### src/rtl/fetch_queue_pkg.sv
// Shared fetch/decode types and the default fetch queue sizing.
// Fetch and decode both import this so their queue depth assumptions agree.
package fetch_queue_pkg;

    localparam int unsigned FETCH_XLEN        = 32;
    localparam int unsigned FETCH_QUEUE_DEPTH = 4;

    typedef logic [FETCH_XLEN-1:0] Addr;
    typedef logic [31:0]           Inst;

    typedef struct packed {
        Addr pc;
        Inst inst;
    } FetchEntry;

endpackage

### src/rtl/fetch_queue_if.sv
// Handshake bundle between the fetch response path, the fetch queue and decode.
// The slave modport is the queue; the master modport is the surrounding pipeline.
interface fetch_queue_if
    import fetch_queue_pkg::*;
#(
    parameter int unsigned DEPTH = FETCH_QUEUE_DEPTH,
    parameter int unsigned XLEN  = FETCH_XLEN
);

    logic                       flush;
    logic                       in_valid;
    logic                       in_ready;
    logic [XLEN-1:0]            in_pc;
    logic [XLEN-1:0]            in_inst;
    logic                       out_valid;
    logic                       out_ready;
    logic [XLEN-1:0]            out_pc;
    logic [XLEN-1:0]            out_inst;
    logic [$clog2(DEPTH):0]     count;

    modport slave (
        input  flush,
        input  in_valid,
        output in_ready,
        input  in_pc,
        input  in_inst,
        output out_valid,
        input  out_ready,
        output out_pc,
        output out_inst,
        output count
    );

    modport master (
        output flush,
        output in_valid,
        input  in_ready,
        output in_pc,
        output in_inst,
        input  out_valid,
        output out_ready,
        input  out_pc,
        input  out_inst,
        input  count
    );

endinterface

### src/rtl/fetch_queue.sv
// In-order instruction fetch queue: circular buffer of (pc, inst) pairs with flush.
// Define FETCH_QUEUE_BYPASS_EN to present input combinationally when the queue is empty.
module fetch_queue
    import fetch_queue_pkg::*;
#(
    parameter int unsigned DEPTH = FETCH_QUEUE_DEPTH,
    parameter int unsigned XLEN  = FETCH_XLEN
) (
    input  logic         clk,
    input  logic         reset,
    fetch_queue_if.slave bus
);

    localparam int unsigned PTR_W = $clog2(DEPTH);
    localparam int unsigned CNT_W = PTR_W + 1;
    localparam logic [CNT_W-1:0] FULL = CNT_W'(DEPTH);

    typedef struct packed {
        logic [XLEN-1:0] pc;
        logic [XLEN-1:0] inst;
    } entry_t;

    entry_t             mem_q [DEPTH];
    logic [PTR_W-1:0]   wr_ptr_q, wr_ptr_d;
    logic [PTR_W-1:0]   rd_ptr_q, rd_ptr_d;
    logic [CNT_W-1:0]   count_q, count_d;

    logic               empty;
    logic               bypass;
    logic               push;
    logic               pop;
    entry_t             head;

    assign empty = (count_q == '0);

`ifdef FETCH_QUEUE_BYPASS_EN
    assign bypass = empty && bus.in_valid && !bus.flush;
`else
    assign bypass = 1'b0;
`endif

    // A bypassed pair that decode takes this cycle never touches storage.
    assign push = bus.in_valid && (count_q != FULL) && !bus.flush
                  && !(bypass && bus.out_ready);
    assign pop  = !empty && bus.out_ready && !bus.flush;

    always_comb begin
        head = '0;
        if (bypass) begin
            head.pc   = bus.in_pc;
            head.inst = bus.in_inst;
        end else if (!empty) begin
            head = mem_q[rd_ptr_q];
        end
    end

    assign bus.in_ready  = (count_q != FULL);
    assign bus.out_valid = !empty || bypass;
    assign bus.out_pc    = head.pc;
    assign bus.out_inst  = head.inst;
    assign bus.count     = count_q;

    always_comb begin
        wr_ptr_d = wr_ptr_q;
        rd_ptr_d = rd_ptr_q;
        count_d  = count_q;
        if (bus.flush) begin
            wr_ptr_d = '0;
            rd_ptr_d = '0;
            count_d  = '0;
        end else begin
            if (push) begin
                wr_ptr_d = wr_ptr_q + PTR_W'(1);
            end
            if (pop) begin
                rd_ptr_d = rd_ptr_q + PTR_W'(1);
            end
            case ({push, pop})
                2'b10:   count_d = count_q + CNT_W'(1);
                2'b01:   count_d = count_q - CNT_W'(1);
                default: count_d = count_q;
            endcase
        end
    end

    always_ff @(posedge clk or posedge reset) begin
        if (reset) begin
            wr_ptr_q <= '0;
            rd_ptr_q <= '0;
            count_q  <= '0;
        end else begin
            wr_ptr_q <= wr_ptr_d;
            rd_ptr_q <= rd_ptr_d;
            count_q  <= count_d;
        end
    end

    // Storage is deliberately left unreset; only pointers and count define validity.
    always_ff @(posedge clk) begin
        if (push) begin
            mem_q[wr_ptr_q] <= '{pc: bus.in_pc, inst: bus.in_inst};
        end
    end

endmodule

### src/flat_wrapper.sv
// flat-port wrapper written by rule: the top's interface ports become plain ports
module fetch_queue_flat import fetch_queue_pkg::*;
#(
    parameter int unsigned DEPTH = FETCH_QUEUE_DEPTH,
    parameter int unsigned XLEN  = FETCH_XLEN
)
  (clk, reset, bus_flush, bus_in_valid, bus_in_ready, bus_in_pc, bus_in_inst, bus_out_valid, bus_out_ready, bus_out_pc, bus_out_inst, bus_count);
  fetch_queue_if #(.DEPTH(DEPTH), .XLEN(XLEN)) bus_i ();
  input  logic clk;
  input  logic reset;
  input wire logic [$bits(bus_i.flush)-1:0] bus_flush;
  input wire logic [$bits(bus_i.in_valid)-1:0] bus_in_valid;
  output wire logic [$bits(bus_i.in_ready)-1:0] bus_in_ready;
  input wire logic [$bits(bus_i.in_pc)-1:0] bus_in_pc;
  input wire logic [$bits(bus_i.in_inst)-1:0] bus_in_inst;
  output wire logic [$bits(bus_i.out_valid)-1:0] bus_out_valid;
  input wire logic [$bits(bus_i.out_ready)-1:0] bus_out_ready;
  output wire logic [$bits(bus_i.out_pc)-1:0] bus_out_pc;
  output wire logic [$bits(bus_i.out_inst)-1:0] bus_out_inst;
  output wire logic [$bits(bus_i.count)-1:0] bus_count;
  assign bus_i.flush = bus_flush;
  assign bus_i.in_valid = bus_in_valid;
  assign bus_in_ready = bus_i.in_ready;
  assign bus_i.in_pc = bus_in_pc;
  assign bus_i.in_inst = bus_in_inst;
  assign bus_out_valid = bus_i.out_valid;
  assign bus_i.out_ready = bus_out_ready;
  assign bus_out_pc = bus_i.out_pc;
  assign bus_out_inst = bus_i.out_inst;
  assign bus_count = bus_i.count;
  fetch_queue #(.DEPTH(DEPTH), .XLEN(XLEN)) u_core (.clk(clk), .reset(reset), .bus(bus_i));
endmodule
### config.mk
export PLATFORM = asap7
export DESIGN_NAME = fetch_queue_flat
export DESIGN_NICKNAME = d
export VERILOG_FILES = /design/src/rtl/fetch_queue_pkg.sv /design/src/rtl/fetch_queue_if.sv /design/src/rtl/fetch_queue.sv /design/src/flat_wrapper.sv
export SDC_FILE = /design/constraint.sdc
export NUM_CORES = 1
export LEC_CHECK = 0
export ABC_AREA = 0
export BUFFER_PORTS_ARGS = -buffer_cell BUFx2_ASAP7_75t_R
export CAP_MARGIN = 20
export CORE_MARGIN = 1
export CORE_UTILIZATION = 60
export CORNER = TC
export CTS_CLUSTER_SIZE = 10
export DETAILED_ROUTE_END_ITERATION = 8
export PLACE_DENSITY = 0.82
export SLEW_MARGIN = 20
export SYNTH_ARGS = -nofsm -noshare
export SYNTH_HDL_FRONTEND = slang
export SYNTH_SLANG_ARGS = --single-unit
### constraint.sdc
# times in ps, capacitances in fF
create_clock -name clk -period 285 [get_ports clk]
set_clock_uncertainty 20 [all_clocks]
set_input_delay 14.25 -clock clk [delete_from_list [all_inputs] [get_ports clk]]
set_output_delay 14.25 -clock clk [all_outputs]
set_load 5 [all_outputs]
==> flow_metrics.tcl, run 1 <==
set metrics [dict create \
    status "finished, violations left" \
    violations "setup timing" \
    ir_drop_uv 5140 \
    drt_iter0_drc 313 \
    slowest_delay_ps 72 \
    rsz0062_at_grt "true" \
    powerDensity_nw_per_um2 16300 \
    tritoncts "done" \
    setup.worst_path.start_class "register" \
    numCtsBuffers 31 \
    hold_depth 7 \
    gp_congestion 0.538 \
    num_rows 65 \
    ys_seq_area_share_pct 40.9 \
    drv_slew 0 \
    yosysWarningCount 1 \
    ios 138 \
    timing.max_cap.violations 0 \
    ys_ff_latch 263 \
    timing.fmax_ghz 2.41 \
    worstSetupPathType "register to output port" \
    hold_viol_final 0 \
    die_w_um 19.8 \
    ff2ff_path_depth 5 \
    clock_sinks 263 \
    drc_errors 0 \
    netlist_top_cells_area "DFFHQNx1 39%, OA21x2 10%, OA211x2 8.0%" \
    die_area_um2 390 \
    multi_input_area_um2 88.4 \
    reg2reg_from "u_core.wr_ptr_q[0]$_DFFE_PP0P_" \
    synth_common_cells "263 x INVx1, 256 x DFFHQNx1, 194 x OA21x2, 138 x OR3x1" \
    insertion_delay_ps 106 \
    yosys.area.top_type "DFFHQNx1" \
    p_leak_nw 263 \
    post-route-util_pct 81.8 \
    drt_wl_total_mm 5.55 \
    synth_cell_types 32 \
    slowest_stage "OA211x2" \
    seqCellArea_um2 77.3 \
    synth_cells 1535 \
    core-area_um2 311 \
    htree_levels 1 \
    power_frac_seq_pct 46.9 \
    clk_pin_slew_ps 17 \
    syn_area_per_cell_um2 0.123 \
    fin_tns_setup_ps -15174 \
    synth_area_um2 189 \
    root_buffer "BUFx4" \
    grt_pass1_wl_mm 7.98 \
    worst-path-buf-inv 2 \
    hold_path_class "input port to register" \
    vias_per_cell 7.66 \
    start_util_pct 60.8 \
    hold_path_end "u_core.mem_q[1][31]$_DFFE_PP_" \
    relSlewSlack_pct 8.04 \
    hp-start "bus_in_inst[31]" \
    clockPowerShare_pct 19.2 \
    p_int_mw 2.91 \
    synth_top_area_share_pct 39.5 \
    finalWorstSetupSlack_ps -129 \
    portBuffers 137 \
    antenna_cells 0 \
    drive_above_1_share_pct 54.7 \
    syn_to_final_growth_pct 34.4 \
    worstPathCellList "BUFx8, OA211x2, OA21x2, BUFx3" \
    sw_frac_of_total_pct 29.7 \
    endpoint_kind "output port" \
    nNetsFinal 2148 \
    critPathTopFamily "compound AO/OA/AOI/OAI gates" \
    path_max_fanout 64 \
    grt_max_degree 65 \
    vias 17000 \
    switchingPower_mw 1.23 \
    fp.dieH_um 19.8 \
    ant_nets 0 \
    placed_cell_area_um2 198 \
    dp.cells 1725 \
    grt_pass1_vias 15500 \
    grt_use_total_pct 15.8 \
    min_period_ps 414 \
    r2r-end "u_core.mem_q[1][7]$_DFFE_PP_" \
    arrival_ps 380 \
    grt_overflow_total 0 \
    dr.pass1.iters 4 \
    fillers 1092 \
    wl_per_cell_um 2.50 \
    worst_slew_pin_slew_ps 294 \
    instances_no_fill 2223 \
    cp-startpoint "u_core.rd_ptr_q[1]$_DFFE_PP0P_" \
    design_area_um2 254 \
    async_reset_ff_share_pct 2.66 \
    ctsLongestPathBuffers 3 \
    period_share_pct 145 \
    combPwrFrac_pct 33.9 \
    r2r_setup_slack_ps -72 \
    yosys_most_used_dff "DFFHQNx1" \
    timing.hold.ws_ps 4.87 \
    critPathRequiredTime_ps 251 \
    setup_viol 313 \
    dp_hpwl_mm 2.35 \
    post-synth-top-count-cell "INVx1" \
]
-- power groups by stage --
| stage | registers, mW | logic, mW | clock network [mW] |
|---|---|---|---|
| 3_3_place_gp | 1.95 | 1.11 | 0 |
| 3_5_place_dp | 1.96 | 1.12 | 0 |
| 2_1_floorplan | 1.94 | 0.994 | 0 |
| 5_1_grt | 1.96 | 1.45 | 0.823 |
| 6_report | 1.94 | 1.40 | 0.796 |
| 4_1_cts | 1.92 | 1.32 | 0.783 |
-- kinds of logic after synthesis --
logic type / share of synthesized area, %
and+or+nand+nor: 16.1
other: 0.0231
AOI/OAI and AO/OA: 29.7
DFF: 40.9
buffers and inverters: 13.0
xor gates and xnor gates: 0.254
-- sequential cells by signal, summed over array words and instances, names as in the netlist --
register	flops
u_core.bus.count	3
u_core.rd_ptr_q	2
u_core.mem_q	256
u_core.wr_ptr_q	2
-- cells in the final DEF (no fill, tap or decap), drive strengths merged --
master       n
AND2         3
XNOR2        2
NAND2      130
AO21       129
TIEHI        7
AOI21       65
DFFHQN     256
OA211      129
AOI22        1
OA33         1
INV        268
DFFASRHQN    7
NOR2         3
OR3        138
OA31         2
AND3        71
XOR2         1
OA21       194
BUF        683
AO31         1
OAI21        2
-- worst max path at each step --
stage / end / cells past startpoint
floorplan: u_core.mem_q[0][0]$_DFFE_PP_ / 6
global placement: bus_out_inst[28] / 6
detailed placement: bus_out_inst[26] / 6
CTS: bus_out_inst[20] / 7
global route: bus_out_pc[23] / 4
finish: bus_out_pc[23] / 4
-- worst register-to-register path, stage delays in order, from the launching register on --
cell	delay, ps
DFFASRHQNx1	69
INVx1	20
AND3x1	41
BUFx24	38
AOI21x1	124
AO21x2	35
-- area by class of cell --
class,instances,area share [%]
Multi-Input combinational cell,872,34.8
Sequential cell,263,30.4
Timing Repair Buffer,637,25.9
Inverter,267,4.70
Clock buffer,46,2.53
Tap cell,130,1.49
Tie cell,7,0.120
Clock inverter,1,0.0287
-- repair_timing --
| item | in CTS | in global routing |
|---|---|---|
| pin swaps | 68 | 74 |
| hold buffers | 360 | 8 |
| setup buffers | 24 | 16 |
| hold endpoints to repair | 270 | 8 |
| cloned | 36 | 10 |
| resized for setup | 288 | 87 |
| endpoints found under the setup margin | 193 | 302 |
-- per-layer routing --
layer / part of all wire (%) / GRT usage [%] / wire length, um
M2: 30 / 33.2 / 1650
M4: 13 / 2.89 / 744
M6: 0 / 0 / 0
M5: 3.9 / 3.35 / 218
M7: 0 / 0 / 0
M3: 53 / 36.5 / 2940
-- through the flow --
step / total power [mW] / setup WS (ps)
floorplan: 2.93 / 2.41
global placement: 3.06 / -6.04
detailed placement: 3.08 / -11.8
CTS: 4.03 / -84.2
global route: 4.24 / -131
finish: 4.15 / -129
Note: power is estimated with default switching activity, not from simulation.
==> inputs of run 2 (changes only) <==
ABC_AREA = default   (was 0)
PLACE_DENSITY = 0.81   (was 0.82)
==> flow_metrics.tcl, run 2 (synthesis gave the netlist of run 1 again) <==
set metrics [dict create \
    status "finished, violations left" \
    violations "setup timing" \
    power_frac_seq_pct 46.0 \
    worstSetupPathType "register to output port" \
    sw_frac_of_total_pct 30.4 \
    largest-register "u_core.mem_q" \
    min_period_ps 395 \
    grt_max_degree 56 \
    grt_use_total_pct 14.9 \
    p_int_mw 2.96 \
    m2_length_mm 1.76 \
    setup_viol 326 \
    clock_sinks 263 \
    numCtsBuffers 31 \
    die_area_um2 390 \
    drc_errors 0 \
    timing.max_cap.violations 0 \
    drv_slew 0 \
    rsz0062_at_grt "true" \
    powerDensity_nw_per_um2 16100 \
    syn_to_final_growth_pct 40.0 \
    period_share_pct 139 \
    portBuffers 137 \
    ir_drop_uv 5460 \
    grt_pass1_wl_mm 7.63 \
    nNetsFinal 2196 \
    fin_tns_setup_ps -12795 \
    drt_wl_total_mm 6.42 \
    wl_per_cell_um 2.83 \
    dr.pass1.iters 4 \
    tritoncts "done" \
    finalWorstSetupSlack_ps -110 \
    timing.hold.ws_ps 1.36 \
    vias_per_cell 7.95 \
    core-area_um2 311 \
    insertion_delay_ps 106 \
    final_common_cell "BUFx2" \
    switchingPower_mw 1.29 \
    largest_reg_flops 256 \
    clk_pin_slew_ps 19 \
    relSlewSlack_pct 52.5 \
    clockPowerShare_pct 19.0 \
    dr_wl_m3_mm 3.31 \
    fp.dieH_um 19.8 \
    critPathRequiredTime_ps 251 \
    ios 138 \
    ctsLongestPathBuffers 3 \
    drive_above_1_share_pct 55.6 \
    drt_iter0_drc 387 \
    start_util_pct 60.8 \
    ant_nets 0 \
    die_w_um 19.8 \
    wl_m4_mm 1.07 \
    grt_pass1_vias 15200 \
    vias 18100 \
    combPwrFrac_pct 35.1 \
    setup.worst_path.start_class "register" \
    antenna_cells 0 \
    p_leak_nw 285 \
    hold_path_class "input port to register" \
    endpoint_kind "output port" \
    final_cell_mix "430 x BUFx2, 261 x INVx1, 256 x DFFHQNx1" \
    root_buffer "BUFx4" \
    num_rows 65 \
    htree_levels 1 \
    gp_congestion 0.540 \
    grt_overflow_total 0 \
    dp_hpwl_mm 2.46 \
    fillers 881 \
    place_ws_ps 0.378 \
    path_max_fanout 7 \
    hold_viol_final 0 \
    timing.fmax_ghz 2.53 \
    arrival_ps 361 \
    worst_slew_pin_slew_ps 152 \
]
[run 2: cell types whose count changed in the layout (fill, tap and decap cells not counted), moves of 4 or more]
| cell | change |
|---|---|
| BUFx6f | +42 |
| BUFx12f | +26 |
| BUFx2 | -19 |
| BUFx3 | +5 |
| BUFx4f | -4 |
[run 2: layout make-up]
cell class | count | area, um^2 | area share (%)
tie cells | 7 | 0.306 | 0.116
repair buffers | 685 | 76.5 | 28.9
well taps | 130 | 3.79 | 1.43
clock buffers | 48 | 6.53 | 2.47
multi-input cells | 872 | 88.3 | 33.4
flip-flops and latches | 263 | 77.3 | 29.2
inverters | 267 | 12.0 | 4.53
[run 2: power groups by stage]
| stage | clock network, mW | logic [mW] | registers (mW) |
|---|---|---|---|
| 2_1_floorplan | 0 | 0.994 | 1.94 |
| 3_3_place_gp | 0 | 1.11 | 1.95 |
| 3_5_place_dp | 0 | 1.13 | 1.96 |
| 4_1_cts | 0.783 | 1.31 | 1.92 |
| 5_1_grt | 0.826 | 1.53 | 1.97 |
| 6_report | 0.807 | 1.49 | 1.96 |
[run 2: what timing repair did]
| action | CTS | global route |
|---|---|---|
| hold buffers | 348 | 0 |
| gates resized for setup | 263 | 256 |
| setup buffers | 17 | 56 |
| gates cloned | 17 | 54 |
| endpoints found under the hold margin | 270 | 0 |
| setup endpoints to repair | 80 | 252 |
| pin swaps | 7 | 187 |
[run 2: path summary, 6_finish.rpt]
path / cells past startpoint / from / end / slack, ps
max: 7 / u_core.rd_ptr_q[0]$_DFFE_PP0P_ / bus_out_pc[17] / -110
min in group asynchronous: 9 / reset / u_core.wr_ptr_q[0]$_DFFE_PP0P_ / 18
min reg2reg: 2 / u_core.mem_q[3][27]$_DFFE_PP_ / u_core.mem_q[3][27]$_DFFE_PP_ / 47
min: 7 / bus_in_pc[26] / u_core.mem_q[1][58]$_DFFE_PP_ / 1
max reg2reg: 9 / u_core.bus.count[1]$_DFFE_PP0P_ / u_core.mem_q[2][27]$_DFFE_PP_ / -34
max in group asynchronous: 9 / reset / u_core.rd_ptr_q[1]$_DFFE_PP0P_ / 205
[run 2: through the flow]
step / instances / instance area, um^2 / util, % / total power [mW]
2_1_floorplan: 1541 / 189 / - / 2.93
3_3_place_gp: 1738 / 198 / 63.7 / 3.06
3_5_place_dp: 1738 / 198 / 63.7 / 3.09
4_1_cts: 2167 / 242 / 77.8 / 4.02
5_1_grt: 2272 / 265 / 85.2 / 4.33
6_report: 2272 / 265 / 85.2 / 4.26
[run 2: worst max-delay path: stages, from the launching register on]
cell and delay [ps]:
DFFASRHQNx1 72, BUFx3 32, BUFx12f 23, BUFx12f 21, NAND2x1 11, OA211x2 38
OA21x2 29, BUFx6f 21
[run 2: layer usage]
metal | global-route usage [%] | vias to the layer above | part of all wire (%)
M4 | 2.50 | 298 | 17
M2 | 32.7 | 9368 | 27
M3 | 33.7 | 2123 | 51
M6 | 0 | 4 | 0
M7 | 0 | - | 0.078
M1 | - | 6264 | -
M5 | 2.51 | 6 | 4.4
==> inputs of run 3 (changes only) <==
HOLD_SLACK_MARGIN = 5.0   (was default)
==> flow_metrics.tcl, run 3 (synthesis gave the netlist of run 1 again) <==
set metrics [dict create \
    grt_max_degree 56 \
    insertion_delay_ps 108 \
    dr.pass1.iters 6 \
    arrival_ps 357 \
    critPathRequiredTime_ps 251 \
    ant_nets 0 \
    final_cell_mix "485 x BUFx2, 261 x INVx1, 256 x DFFHQNx1" \
    vias_per_cell 7.92 \
    path_max_fanout 31 \
    worst_slew_pin_slew_ps 113 \
    ir_drop_uv 5010 \
    grt_pass1_vias 15300 \
    placed_cell_area_um2 198 \
    grt_overflow_total 0 \
    finalWorstSetupSlack_ps -107 \
    p_leak_nw 282 \
    timing.fmax_ghz 2.55 \
    largest_reg_flops 256 \
    ctsLongestPathBuffers 3 \
    status "finished, violations left" \
    hold_viol_final 0 \
    gp_congestion 0.540 \
    final_common_cell "BUFx2" \
    ios 138 \
    timing.max_cap.violations 0 \
    relSlewSlack_pct 64.7 \
    rsz0062_at_grt "true" \
    setup.worst_path.start_class "register" \
    timing.hold.ws_ps 7.49 \
    numCtsBuffers 31 \
    period_share_pct 137 \
    die_area_um2 390 \
    die_w_um 19.8 \
    largest-register "u_core.mem_q" \
    drive_above_1_share_pct 56.3 \
    seqCellArea_um2 77.3 \
    clock_sinks 263 \
    wl_per_cell_um 2.79 \
    root_buffer "BUFx4" \
    drt_iter0_drc 479 \
    portBuffers 137 \
    hold_path_class "input port to register" \
    clk_pin_slew_ps 20 \
    drt_wl_total_mm 6.50 \
    instances_no_fill 2327 \
    vias 18400 \
    multi_input_area_um2 88.0 \
    start_util_pct 60.8 \
    fillers 856 \
    grt_use_total_pct 14.8 \
    tritoncts "done" \
    htree_levels 1 \
    design_area_um2 265 \
    drv_slew 0 \
    drc_errors 0 \
    endpoint_kind "output port" \
    grt_pass1_wl_mm 7.57 \
    antenna_cells 0 \
    num_rows 65 \
    dp_hpwl_mm 2.46 \
    nNetsFinal 2251 \
    setup_viol 326 \
    dp.cells 1738 \
    syn_to_final_growth_pct 40.4 \
    core-area_um2 311 \
    fp.dieH_um 19.8 \
    min_period_ps 392 \
    violations "setup timing" \
    worstSetupPathType "register to output port" \
    powerDensity_nw_per_um2 15900 \
]
run 3: stage by stage:
stage,setup TNS (ps),worst slack [ps],power (mW),utilization (%)
after floorplan,0,2.41,2.93,-
after global placement,0,3.38,3.06,63.7
after detailed placement,0,0.378,3.09,63.7
after CTS,-5842,-85.9,4.02,78.2
after global routing,-12737,-107,4.30,85.4
final,-12874,-107,4.23,85.4
run 3: where the power goes:
| group | internal [mW] | switching (mW) |
|---|---|---|
| combinational | 0.827 | 0.647 |
| clock | 0.413 | 0.393 |
| sequential | 1.70 | 0.245 |
run 3: critical path, stage by stage, from the launching register on:
cell         delay [ps]
DFFASRHQNx1          78
INVx3                23
BUFx6f               30
OA211x2              54
OA21x2               27
BUFx6f               21
run 3: final timing paths:
| path | from | endpoint | slack, ps | cells past startpoint |
|---|---|---|---|---|
| max | u_core.rd_ptr_q[1]$_DFFE_PP0P_ | bus_out_pc[31] | -107 | 5 |
| min | bus_in_inst[20] | u_core.mem_q[1][20]$_DFFE_PP_ | 7 | 7 |
| max reg2reg | u_core.bus.count[2]$_DFFE_PP0P_ | u_core.mem_q[3][15]$_DFFE_PP_ | -45 | 10 |
| min reg2reg | u_core.mem_q[3][27]$_DFFE_PP_ | u_core.mem_q[3][27]$_DFFE_PP_ | 47 | 2 |
| max in group asynchronous | reset | u_core.rd_ptr_q[0]$_DFFE_PP0P_ | 211 | 9 |
| min in group asynchronous | reset | u_core.bus.count[2]$_DFFE_PP0P_ | 12 | 9 |
run 3: area by class of cell:
cell class	instances	area share, %
inverters	267	4.51
multi-input cells	874	33.2
flip-flops and latches	263	29.1
tie cells	7	0.115
repair buffers	738	29.2
clock buffers	48	2.46
well taps	130	1.43
run 3: repair_timing:
action,CTS,global route
endpoints found under the setup margin,80,286
setup buffers,17,57
gates resized for setup,263,184
gates cloned,17,52
pin swaps,7,180
hold buffers,366,37
endpoints found under the hold margin,270,41
run 3: per-layer routing:
metal / vias up / routed length (um) / GRT usage [%]
M6: 4 / 2 / 0
M4: 365 / 1060 / 2.87
M2: 9496 / 1710 / 31.7
M3: 2178 / 3380 / 33.7
M5: 6 / 332 / 3.02
M1: 6376 / - / -
M7: - / 6 / 0
